==> src/rtl/adder_arbiter.sv <==
// Two-requester round-robin front end sharing one registered adder.
// One operation in flight: IDLE arbitrates, EXEC adds, DONE holds until rdy.
module adder_arbiter #(
    parameter int WIDTH = 32
) (
    input  logic             clk,
    input  logic             rst_n,
    input  logic [1:0]       req,
    input  logic [WIDTH-1:0] a0,
    input  logic [WIDTH-1:0] b0,
    input  logic [WIDTH-1:0] a1,
    input  logic [WIDTH-1:0] b1,
    input  logic [7:0]       xin0,
    input  logic [7:0]       xin1,
    input  logic             rdy,
    output logic [1:0]       gnt,
    output logic [WIDTH-1:0] s,
    output logic [7:0]       xout,
    output logic             ovf,
    output logic             owner,
    output logic             done
);

    localparam logic [7:0] ASCII_G = 8'h67;
    localparam logic [7:0] ASCII_K = 8'h6B;

    typedef enum logic [1:0] {
        IDLE,
        EXEC,
        DONE
    } state_t;

    state_t           state_q;
    logic [WIDTH-1:0] a_q;
    logic [WIDTH-1:0] b_q;
    logic             cin_q;
    logic             last_q;
    logic [1:0]       gnt_q;
    logic             done_q;
    logic [WIDTH-1:0] s_q;
    logic [7:0]       xout_q;
    logic             ovf_q;
    logic             owner_q;

    logic             winner_d;
    logic [WIDTH-1:0] opa_d;
    logic [WIDTH-1:0] opb_d;
    logic             cin_d;
    logic [WIDTH-1:0] sum_d;
    logic             carry_d;
    logic             ovf_d;

    // On a tie the requester that was not served last wins; a lone requester always wins.
    always_comb begin
        winner_d = req[0] ? (req[1] & ~last_q) : 1'b1;
        opa_d    = winner_d ? a1 : a0;
        opb_d    = winner_d ? b1 : b0;
        cin_d    = ((winner_d ? xin1 : xin0) == ASCII_G);
    end

    // The single shared adder works only on the latched operands.
    always_comb begin
        {carry_d, sum_d} = {1'b0, a_q} + {1'b0, b_q} + {{WIDTH{1'b0}}, cin_q};
        ovf_d            = (a_q[WIDTH-1] == b_q[WIDTH-1]) && (sum_d[WIDTH-1] != a_q[WIDTH-1]);
    end

    always_ff @(posedge clk) begin
        if (!rst_n) begin
            state_q <= IDLE;
            a_q     <= '0;
            b_q     <= '0;
            cin_q   <= 1'b0;
            last_q  <= 1'b1;
            gnt_q   <= 2'b00;
            done_q  <= 1'b0;
            s_q     <= '0;
            xout_q  <= ASCII_K;
            ovf_q   <= 1'b0;
            owner_q <= 1'b0;
        end else begin
            gnt_q <= 2'b00;
            case (state_q)
                IDLE: begin
                    if (req != 2'b00) begin
                        a_q     <= opa_d;
                        b_q     <= opb_d;
                        cin_q   <= cin_d;
                        owner_q <= winner_d;
                        gnt_q   <= winner_d ? 2'b10 : 2'b01;
                        state_q <= EXEC;
                    end
                end
                EXEC: begin
                    s_q     <= sum_d;
                    xout_q  <= carry_d ? ASCII_G : ASCII_K;
                    ovf_q   <= ovf_d;
                    done_q  <= 1'b1;
                    state_q <= DONE;
                end
                DONE: begin
                    // History only advances once the consumer has taken the result.
                    if (rdy) begin
                        done_q  <= 1'b0;
                        last_q  <= owner_q;
                        state_q <= IDLE;
                    end
                end
                default: state_q <= IDLE;
            endcase
        end
    end

    assign gnt   = gnt_q;
    assign done  = done_q;
    assign s     = s_q;
    assign xout  = xout_q;
    assign ovf   = ovf_q;
    assign owner = owner_q;

endmodule

==> config.mk <==
export PLATFORM = asap7
export DESIGN_NAME = adder_arbiter
export DESIGN_NICKNAME = d
export VERILOG_FILES = /design/src/rtl/adder_arbiter.sv
export SDC_FILE = /design/constraint.sdc
export NUM_CORES = 1
export LEC_CHECK = 0
export BUFFER_PORTS_ARGS = -buffer_cell BUFx2_ASAP7_75t_R
export CAP_MARGIN = 0
export CORE_MARGIN = 0.75
export CORE_UTILIZATION = 50
export CORNER = WC
export CTS_CLUSTER_DIAMETER = 5
export DETAILED_ROUTE_END_ITERATION = 12
export GPL_ROUTABILITY_DRIVEN = 0
export HOLD_SLACK_MARGIN = 3.0
export PLACE_DENSITY_LB_ADDON = 0.3
export SKIP_CTS_REPAIR_TIMING = 1
export SLEW_MARGIN = 20
export SYNTH_ARGS = -nofsm -noshare
export SYNTH_HDL_FRONTEND = slang
export SYNTH_SLANG_ARGS = --single-unit
==> constraint.sdc <==
# times in ps, capacitances in fF
create_clock -name clk -period 970 [get_ports clk]
set_input_delay 48.5 -clock clk [delete_from_list [all_inputs] [get_ports clk]]
set_output_delay 48.5 -clock clk [all_outputs]
set_load 0.5 [all_outputs]
## Yosys cells after proc, flatten, opt, wreduce, memory -nomap -nowiden

Index checks and enable logic that the tools add are counted.

| word-level totals | value |
|---|---|
| bits in registers | 113 |
| latch bits | 0 |
| RAM bits | 0 |
| bits in read-only memories | 0 |
| bits of input ports | 149 |
| output and inout port bits | 45 |
| memories | 0 |

| cells by class | value |
|---|---|
| add/subtract/negate cells | 2 |
| multipliers | 0 |
| div/mod/pow operators | 0 |
| $lt $le $gt $ge | 0 |
| eq/ne operators | 7 |
| shift-type cells | 0 |
| multiplexer cells | 11 |
| bitwise gates (word level) | 2 |
| reduce and logical (&&, ||, !) cells | 9 |

Operator list:

| kind | count |
|---|---|
| 2-to-1 mux 32 bit | 2 |
| adder 32 x 32 -> 33 bit | 1 |
| adder 33 x 1 -> 33 bit | 1 |
| equality test 8 x 7 -> 1 bit, second input constant | 1 |
| 2-to-1 mux 8 bit | 1 |
| AND reduction 2 bit | 4 |
| 2-to-1 mux 2 bit | 3 |
| case mux 2 bit (3 select lines) | 1 |
| 2-to-1 mux 4 bit | 1 |
| != test 2 bit, second input constant | 2 |
| nonzero test 2 bit | 2 |
| AND reduction 3 bit | 1 |
| equality test 2 x 1 -> 1 bit, second input constant | 1 |
| equality test 2 bit, second input constant | 1 |
| logical NOT 2 bit | 1 |
| 2-to-1 mux 1 bit | 2 |
| case mux 1 bit (2 select lines) | 1 |
| bitwise AND 1 bit | 1 |
| equality test 1 bit | 1 |
| logical AND 1 bit | 1 |
| != test 1 bit | 1 |
| inverter 1 bit | 1 |

## Longest topological paths before layout

Gate-level depths: netlist of run 1.

| logic depth | value |
|---|---|
| word-level depth | 5 |
| mapped depth | 13 |
| mapped depth without buffers | 12 |

## Least setup slack after synthesis of run 1

OpenSTA, ideal clock, no wires.

| timing path | value |
|---|---|
| path type | register to register |
| start | reg b_q[0] |
| end | reg s_q[16], in the netlist s[16] |
| setup time | 8.2 ps |
| arrival | 606.2 ps |
| required time | 961.8 ps |
| slack | 355.6 ps |
| cell stages (with the launch flop) | 14 |
| path buffers | 1 |
| path through | DFFHQNx1 -> INVx1 -> FAx1 -> INVx1 -> FAx1 -> MAJx2 -> OA211x2 -> OR2x2 -> OA211x2 -> OA21x2 -> OA211x2 -> XNOR2x1 -> OA211x2 -> BUFx3 |

| on the way | value |
|---|---|
| cells in the longest elaborated chain, start to end | 2 |

RTL lines:

| element | line | text |
|---|---|---|
| start, declared | 35 | `logic [WIDTH-1:0] b_q;` |
| start signal, assigned | 86 | `b_q <= opb_d;` |
| adder 32 x 32 -> 33 bit | 63 | `{carry_d, sum_d} = {1'b0, a_q} + {1'b0, b_q} + {{WIDTH{1'b0}}, cin_q};` |
| adder 33 x 1 -> 33 bit | 63 |  |
| end signal, assigned | 94 | `s_q <= sum_d;` |
| end, declared | 40 | `logic [WIDTH-1:0] s_q;` |

No other way between the ends.
A chain may end at the register's enable or synchronous reset.

## Worst setup path after layout of run 1

| timing path | value |
|---|---|
| start | reg b_q[0] |
| end | reg xout_q[2], in the netlist xout[2] |

| on the way | value |
|---|---|
| cells in the longest elaborated chain, start to end | 3 |

RTL lines:

| element | line | text |
|---|---|---|
| adder 32 x 32 -> 33 bit | 63 |  |
| adder 33 x 1 -> 33 bit | 63 |  |
| 2-to-1 mux 4 bit | 95 | `xout_q <= carry_d ? ASCII_G : ASCII_K;` |
| end signal, assigned | 95 |  |
| end, declared | 41 | `logic [7:0] xout_q;` |

No other way between the ends.

==> flow_summary.toml, run 1 <==
[yosys]
synth.avg_cell_area_sq_um = 0.1190
ys_seq_area_frac = 0.2777
syn-cell-area_sq_um = 112.3
yosys-top-cells-count = "BUFx2, DFFHQNx1, OA211x2"
yosys.cell_count.top_type = "BUFx2"
synth_warnings = 1
synthArstFlopShare = 0
yosysTopAreaCell = "DFFHQNx1"
synth_ff_type = "DFFHQNx1"
ys_types = 37
synthCells = 944
yosysTopAreaCellShare = 0.2777
synth_area_leaders = "DFFHQNx1, OA211x2, BUFx2"
synth-seq-cells = 107

[floorplan]
dieHeight_um = 16.49
rows = 55
io_pins = 194
coreArea_sq_um = 222.1
start_util = 0.5057
chipWidth_um = 16.49
die_area_sq_um = 271.9

[critical_path]
arrival_ps = 721
cp.required_ps = 1050
r2r_setup_slack_ps = 329
crit_chain = "INVx1 > FAx1 > INVx1 > FAx1 > MAJx2 > OA211x2 > OR4x1 > AO31x2 > AO21x2 > AO21x2 > AOI211x1 > OA21x2"
crit_buf_inv = 2
critPathCaptureType = "register"
path_max_fanout = 5
critical_path_class = "reg -> reg"
cp_slowest_cell = "DFFHQNx1"
max_stage_delay_ps = 94
crit_family = "compound AO/OA/AOI/OAI gates"
startpoint_type = "register"

[global_routing]
grt_pass1_wl_um = 3386
grt_pass1_vias = 7251
grt_overflow_total = 0
grt_max_degree = 89
track_usage = 0.09677

[clocking]
cts_max_level = 3
clock-sinks = 107
clockRootBuffer = "BUFx4"
clock_path_buffers = 2
cts_tree = "built"
clk_pin_slew_ps = 48
cts_buffers = 9
clock_latency_ps = 100

[placed_design]
pre_cts_ws_ps = 339.5
port-buffer-count = 187
dp_hpwl_um = 1687

[timing]
setup_ws_ps = 329.3
maxSlewViolCount = 0
skew_ps = 7.866
setup_viol_count_final = 0
fin_crit_sh = 0.6605
period_minus_slack_ps = 640.7
hold_violations = 0
rsz0062_at_grt = "false"
slew_headroom = 0.2465
max_freq_mhz = 1561
tightest_slew_ps = 241.1
hold_slack_ps = 9.558
final.setup.tns_ps = 0

[cells_and_area]
final_net_count = 1167
antenna_cells = 0
syn_to_final_growth_pct = 8.566
fillers = 1220
multi_input_area_sq_um = 67.42
seqCellArea_sq_um = 31.20
layout-drive-gt1-share = 0.5495

[power_and_ir_drop]
power.density_nw_per_um2 = 2529
p_leak_nw = 1445
vdd_drop_max_v = 0.0007809

[job]
max_cap_violations = 0

[detailed_routing]
routed_wl_um = 2199
wl_per_cell_um = 1.944
first_pass_iters = 4
wl_m2_um = 994
wl_m4_um = 194
ant_nets = 0
drtIter0Drc = 162
wl_m3_um = 912
vias = 7974
vias_per_cell = 7.050
drc = 0

[min_path]
min_path_type = "in -> reg"

[outcome]
status = "finished, final reports clean"
## placed cells by master (no fill, tap or decap), drive strengths merged, types with 2 or more instances in the layout
cell type,Yosys,layout
DFFHQN,107,107
OAI21,12,12
MAJ,31,31
AOI211,9,9
AOI221,2,2
OR4,4,4
XOR2,31,31
NOR2,10,10
TIEHI,1,4
BUF,146,214
AO32,2,2
XNOR2,34,34
TIELO,1,2
AND2,77,77
OA211,97,97
AND4,5,5
NAND2,95,95
AO21,94,94
OA22,4,4
OR3,12,12
AND3,14,14
OA21,40,40
OR2,35,35
AOI21,5,5
INV,63,68
FA,2,2
AND5,5,5
## cell families (layout without fill, tap and decap cells)
| kind of cell | after synthesis | after routing | synth area share |
|---|---|---|---|
| flip-flops | 107 | 107 | 0.2777 |
| XOR/XNOR | 65 | 65 | 0.09448 |
| AO/OA/AOI/OAI | 270 | 270 | 0.2616 |
| buffers and inverters | 209 | 282 | 0.1215 |
| other | 2 | 6 | 0.0007787 |
| adder cells (fa/ha/maj) | 33 | 33 | 0.03984 |
| AND/OR/NAND/NOR | 258 | 258 | 0.2040 |
## per-stage QoR
| step | util | area (sq um) | power (W) | cells |
|---|---|---|---|---|
| 2_1_floorplan | - | 112.5 | 0.0002463 | 948 |
| 3_3_place_gp | 0.5366 | 119.2 | 0.0002571 | 1108 |
| 3_5_place_dp | 0.5366 | 119.2 | 0.0002580 | 1108 |
| 4_1_cts | 0.5436 | 120.8 | 0.0003074 | 1124 |
| 5_1_grt | 0.5491 | 122.0 | 0.0003192 | 1131 |
| 6_report | 0.5491 | 122.0 | 0.0003084 | 1131 |
## sequential cells by signal (all words and copies together) (netlist names)
name,cells
a_q,32
b_q,32
s,32
gnt,2
state_q,2
xout,2
cin_q,1
done,1
last_q,1
ovf,1
owner,1
## power breakdown
| group | internal, W | leakage, nW | total, W | switching, W |
|---|---|---|---|---|
| registers | 0.000120 | 300 | 0.000135 | 0.0000146 |
| clock network | 0.0000178 | 25.1 | 0.0000530 | 0.0000352 |
| logic | 0.0000679 | 1120 | 0.000120 | 0.0000513 |
## per-layer routing
layer  part of all wire  GRT usage  vias to the layer above
M4                0.088    0.02824                      119
M3                 0.41     0.1581                      444
M7                    0          0                        -
M1                    -          -                     3227
M6                    0          0                        0
M5                0.044    0.03604                        0
M2                 0.45     0.2574                     4184
## cell type report
class | instances | share of cell area
Clock buffer | 11 | 0.009085
Timing Repair Buffer | 203 | 0.1276
Tie cell | 6 | 0.002152
Clock inverter | 5 | 0.003706
Multi-Input combinational cell | 626 | 0.5528
Sequential cell | 107 | 0.2558
Tap cell | 110 | 0.02630
Inverter | 63 | 0.02259
## final timing paths
check	startpoint	cells after the start	endpoint
worst min-delay path	a1[18]	4	a_q[18]
worst min register to register	s[27]	2	s[27]
worst max register to register	b_q[0]	12	xout[2]
worst max-delay path	b_q[0]	12	xout[2]
## worst register-to-register path, stage by stage, from the launching register on
cell      delay (ps)
DFFHQNx1          94
INVx1             31
FAx1              42
INVx1             31
FAx1              45
MAJx2             55
OA211x2           53
OR4x1             69
AO31x2            37
AO21x2            41
AO21x2            50
AOI211x1          34
OA21x2            40
No activity file was read; power rests on OpenSTA's default activity.
==> run 2: changes to the inputs <==
- clock period: 970 -> 670 ps (I/O delays scaled with it)
==> flow_summary.toml, run 2 (synthesis results as in run 1) <==
[timing]
tightest_slew_ps = 230.8
skew_ps = 8.485
hold_slack_ps = 8.776
max_freq_mhz = 1566
fin_crit_sh = 0.9529
period_minus_slack_ps = 638.4
hold_violations = 0
maxSlewViolCount = 0
slew_headroom = 0.2787
rsz0062_at_grt = "false"
setup_viol_count_final = 0
final.setup.tns_ps = 0

[power_and_ir_drop]
p_leak_nw = 1499
switchingPower_w = 0.0001513
power.density_nw_per_um2 = 3685
sw_frac_of_total = 0.3236
vdd_drop_max_v = 0.001127
power_frac_seq = 0.418
pwr-share-clk = 0.205
p_int_w = 0.0003147
p_comb_frac = 0.377

[clocking]
cts_tree = "built"
clk_pin_slew_ps = 49
cts_buffers = 9
cts_max_level = 3
clock_latency_ps = 102
clockRootBuffer = "BUFx4"
clock_path_buffers = 2
clock-sinks = 107

[critical_path]
path_depth = 12
crit_chain = "INVx1 > FAx1 > INVx1 > FAx1 > MAJx2 > OA211x2 > OR4x1 > AO31x2 > AO21x2 > AO21x2 > AOI211x1 > OA21x2"
worstRegToRegCells = 12
cp.required_ps = 753
crit_family = "compound AO/OA/AOI/OAI gates"
path_max_fanout = 5
crit_buf_inv = 2
max_stage_delay_ps = 93
arrival_ps = 722
startpoint_type = "register"
cp_slowest_cell = "DFFHQNx1"
critical_path_class = "reg -> reg"
critPathCaptureType = "register"

[placed_design]
port-buffer-count = 187
dp_hpwl_um = 1693
dp.cells = 1108

[cells_and_area]
final_net_count = 1226
fin_cells = 1190
antenna_cells = 0
fillers = 1235
final_common_cell = "BUFx2"
layout-drive-gt1-share = 0.5741
syn_to_final_growth_pct = 12.91
layout_common_cells = "BUFx2, DFFHQNx1, OA211x2"

[global_routing]
track_usage = 0.09596
grt_pass1_wl_um = 3353
grt_max_degree = 93
grt_overflow_total = 0
grt_pass1_vias = 7171

[detailed_routing]
drc = 0
wl_per_cell_um = 1.875
vias_per_cell = 6.849
first_pass_iters = 4
routed_wl_um = 2231
vias = 8150
drtIter0Drc = 204
ant_nets = 0

[job]
max_cap_violations = 0

[floorplan]
rows = 55
die_area_sq_um = 271.9
io_pins = 194
start_util = 0.5057
coreArea_sq_um = 222.1
dieHeight_um = 16.49
chipWidth_um = 16.49

[min_path]
min_path_type = "in -> reg"
holdPathStages = 3

[outcome]
status = "finished, final reports clean"
-- run 2: layout make-up --
type                            count  area (sq um)  area share
Timing Repair Buffer              262         19.23      0.1516
Tie cell                            6        0.2624    0.002069
Tap cell                          110         3.208     0.02529
Multi-Input combinational cell    626         67.42      0.5315
Clock inverter                      5         1.210    0.009540
Inverter                           63         2.756     0.02172
Clock buffer                       11         1.560     0.01230
Sequential cell                   107         31.20      0.2460
-- run 2: worst min-delay path, delay by kind of cell --
family,cells,cell delay (ps)
buffers and inverters,1,23
AO/OA/AOI/OAI,2,80
-- run 2: final timing paths --
check                             start  endpoint  slack (ps)
worst max register to register   b_q[0]   xout[2]          32
worst min register to register  a_q[18]   a_q[18]          98
worst min-delay path              a1[0]    a_q[0]           9
worst max-delay path             b_q[0]   xout[2]          32
-- run 2: metal layers --
metal | vias to the layer above | global-route usage | wire [um]
M2 | 4261 | 0.2498 | 969
M3 | 430 | 0.1609 | 955
M1 | 3346 | - | -
M4 | 113 | 0.03089 | 202
M5 | 0 | 0.03344 | 102
M6 | 0 | 0 | 0
M7 | - | 0 | 0
-- run 2: per-stage QoR --
stage / instance area [sq um] / utilization / power (W) / setup WS (ps)
2_1_floorplan: 112.5 / - / 0.0003559 / 55.56
3_3_place_gp: 119.3 / 0.5369 / 0.0003717 / 46.62
3_5_place_dp: 119.3 / 0.5369 / 0.0003727 / 36.66
4_1_cts: 122.0 / 0.5494 / 0.0004629 / 29.88
5_1_grt: 126.8 / 0.5711 / 0.0004836 / 10.16
6_report: 126.8 / 0.5711 / 0.0004675 / 31.55
-- run 2: power by group through the flow --
stage / combinational [W] / clock (W) / sequential, W
6_report: 0.000176 / 0.0000956 / 0.000196
5_1_grt: 0.000186 / 0.000101 / 0.000197
4_1_cts: 0.000171 / 0.0000959 / 0.000195
3_5_place_dp: 0.000171 / 0 / 0.000202
3_3_place_gp: 0.000170 / 0 / 0.000202
2_1_floorplan: 0.000159 / 0 / 0.000197
==> run 3: changes to the inputs <==
- clock period: 670 -> 640 ps (I/O delays scaled with it)
==> flow_summary.toml, run 3 (synthesis results as in run 1) <==
[min_path]
holdPathStages = 3
min_path_type = "in -> reg"

[critical_path]
arrival_ps = 703
worstRegToRegCells = 12
r2r_setup_slack_ps = 18
path_max_fanout = 5
critical_path_class = "reg -> reg"
max_stage_delay_ps = 94
crit_buf_inv = 2
critPathCaptureType = "register"
startpoint_type = "register"
cp_slowest_cell = "DFFHQNx1"
cp.required_ps = 720
crit_family = "compound AO/OA/AOI/OAI gates"
crit_chain = "INVx2 > FAx1 > INVx1 > FAx1 > MAJx2 > OA211x2 > OR4x1 > AO31x2 > AO21x2 > AO21x2 > AOI211x1 > OA21x2"
path_depth = 12

[global_routing]
grt_max_degree = 105
gr-usage-m3 = 0.1663
grt_overflow_total = 0
grtUsagem4 = 0.02912
track_usage = 0.09661
use_m2 = 0.2506
grt_pass1_vias = 7295
grt_pass1_wl_um = 3404
grt.busiest_layer = "M2"

[floorplan]
dieHeight_um = 16.49
io_pins = 194
start_util = 0.5057
chipWidth_um = 16.49
rows = 55
die_area_sq_um = 271.9
coreArea_sq_um = 222.1

[timing]
fin_crit_sh = 0.9723
setup_viol_count_final = 0
hold_violations = 0
max_freq_mhz = 1607
skew_ps = 8.786
final.setup.tns_ps = 0
period_minus_slack_ps = 622.3
maxSlewViolCount = 0
slew_headroom = 0.2273
tightest_slew_ps = 247.2

[power_and_ir_drop]
vdd_drop_max_v = 0.001251
p_leak_nw = 1507
power.density_nw_per_um2 = 3906
total_power_w = 0.0004965

[placed_design]
dp.cells = 1108
dp_hpwl_um = 1697
port-buffer-count = 187
dpl_cell_area_sq_um = 119.3

[clocking]
clock-sinks = 107
cts_buffers = 9
clock_latency_ps = 101
clock_path_buffers = 2
cts_tree = "built"
clk_pin_slew_ps = 48
clockRootBuffer = "BUFx4"
cts_max_level = 3

[outcome]
status = "finished, final reports clean"

[cells_and_area]
final_net_count = 1226
final_common_cell = "BUFx2"
syn_to_final_growth_pct = 13.13
layout_common_cells = "BUFx2, DFFHQNx1, OA211x2"
fin_cells = 1190
fillers = 1231
antenna_cells = 0
final_cell_area_sq_um = 127.1
layout-drive-gt1-share = 0.5769

[detailed_routing]
first_pass_iters = 4
vias = 8224
drtIter0Drc = 227
routed_wl_um = 2237
drc = 0
wl_per_cell_um = 1.880
vias_per_cell = 6.911
ant_nets = 0

[job]
max_cap_violations = 0
[run 3: changes by cell type in the layout (fill, tap and decap cells not counted), sizes merged]
cell	delta
INV	-2
BUF	+2
[run 3: path summary, 6_finish.rpt]
kind / from / to
hold / removal: a1[21] / a_q[21]
setup reg to reg: a_q[0] / xout[2]
hold reg to reg: s[27] / s[27]
setup / recovery: a_q[0] / xout[2]
[run 3: final cells by class]
cell class / count / area (sq um) / share of cell area
Clock buffer: 13 / 1.983 / 0.01560
Tie cell: 6 / 0.2624 / 0.002065
Multi-Input combinational cell: 626 / 67.42 / 0.5305
Inverter: 63 / 2.799 / 0.02203
Timing Repair Buffer: 262 / 19.26 / 0.1515
Sequential cell: 107 / 31.20 / 0.2455
Tap cell: 110 / 3.208 / 0.02524
Clock inverter: 3 / 0.9623 / 0.007571
[run 3: worst min-delay path: cells and delay by family]
kind	cells	cell delay (ps)
AO/OA/AOI/OAI	2	78
buffers and inverters	1	23
[run 3: power by group]
| part | internal (W) | leakage (nW) | switching [W] |
|---|---|---|---|
| clock network | 0.0000508 | 43.2 | 0.0000556 |
| logic | 0.000105 | 1160 | 0.0000787 |
| registers | 0.000182 | 300 | 0.0000223 |
[run 3: per-stage QoR]
| step | utilization | hold WS (ps) | setup WS, ps |
|---|---|---|---|
| 2_1_floorplan | - | 49.91 | 25.56 |
| 3_3_place_gp | 0.5371 | 77.59 | 18.09 |
| 3_5_place_dp | 0.5371 | 77.67 | 9.449 |
| 4_1_cts | 0.5503 | -36.84 | 2.185 |
| 5_1_grt | 0.5722 | 3.055 | -2.380 |
| 6_report | 0.5722 | 7.289 | 17.72 |
[run 3: layer usage]
layer,vias to the layer above,routed length (um),share of wire
M2,4314,987,0.44
M6,0,0,0
M7,-,0,0
M5,0,89,0.040
M1,3347,-,-
M4,114,198,0.089
M3,449,961,0.43
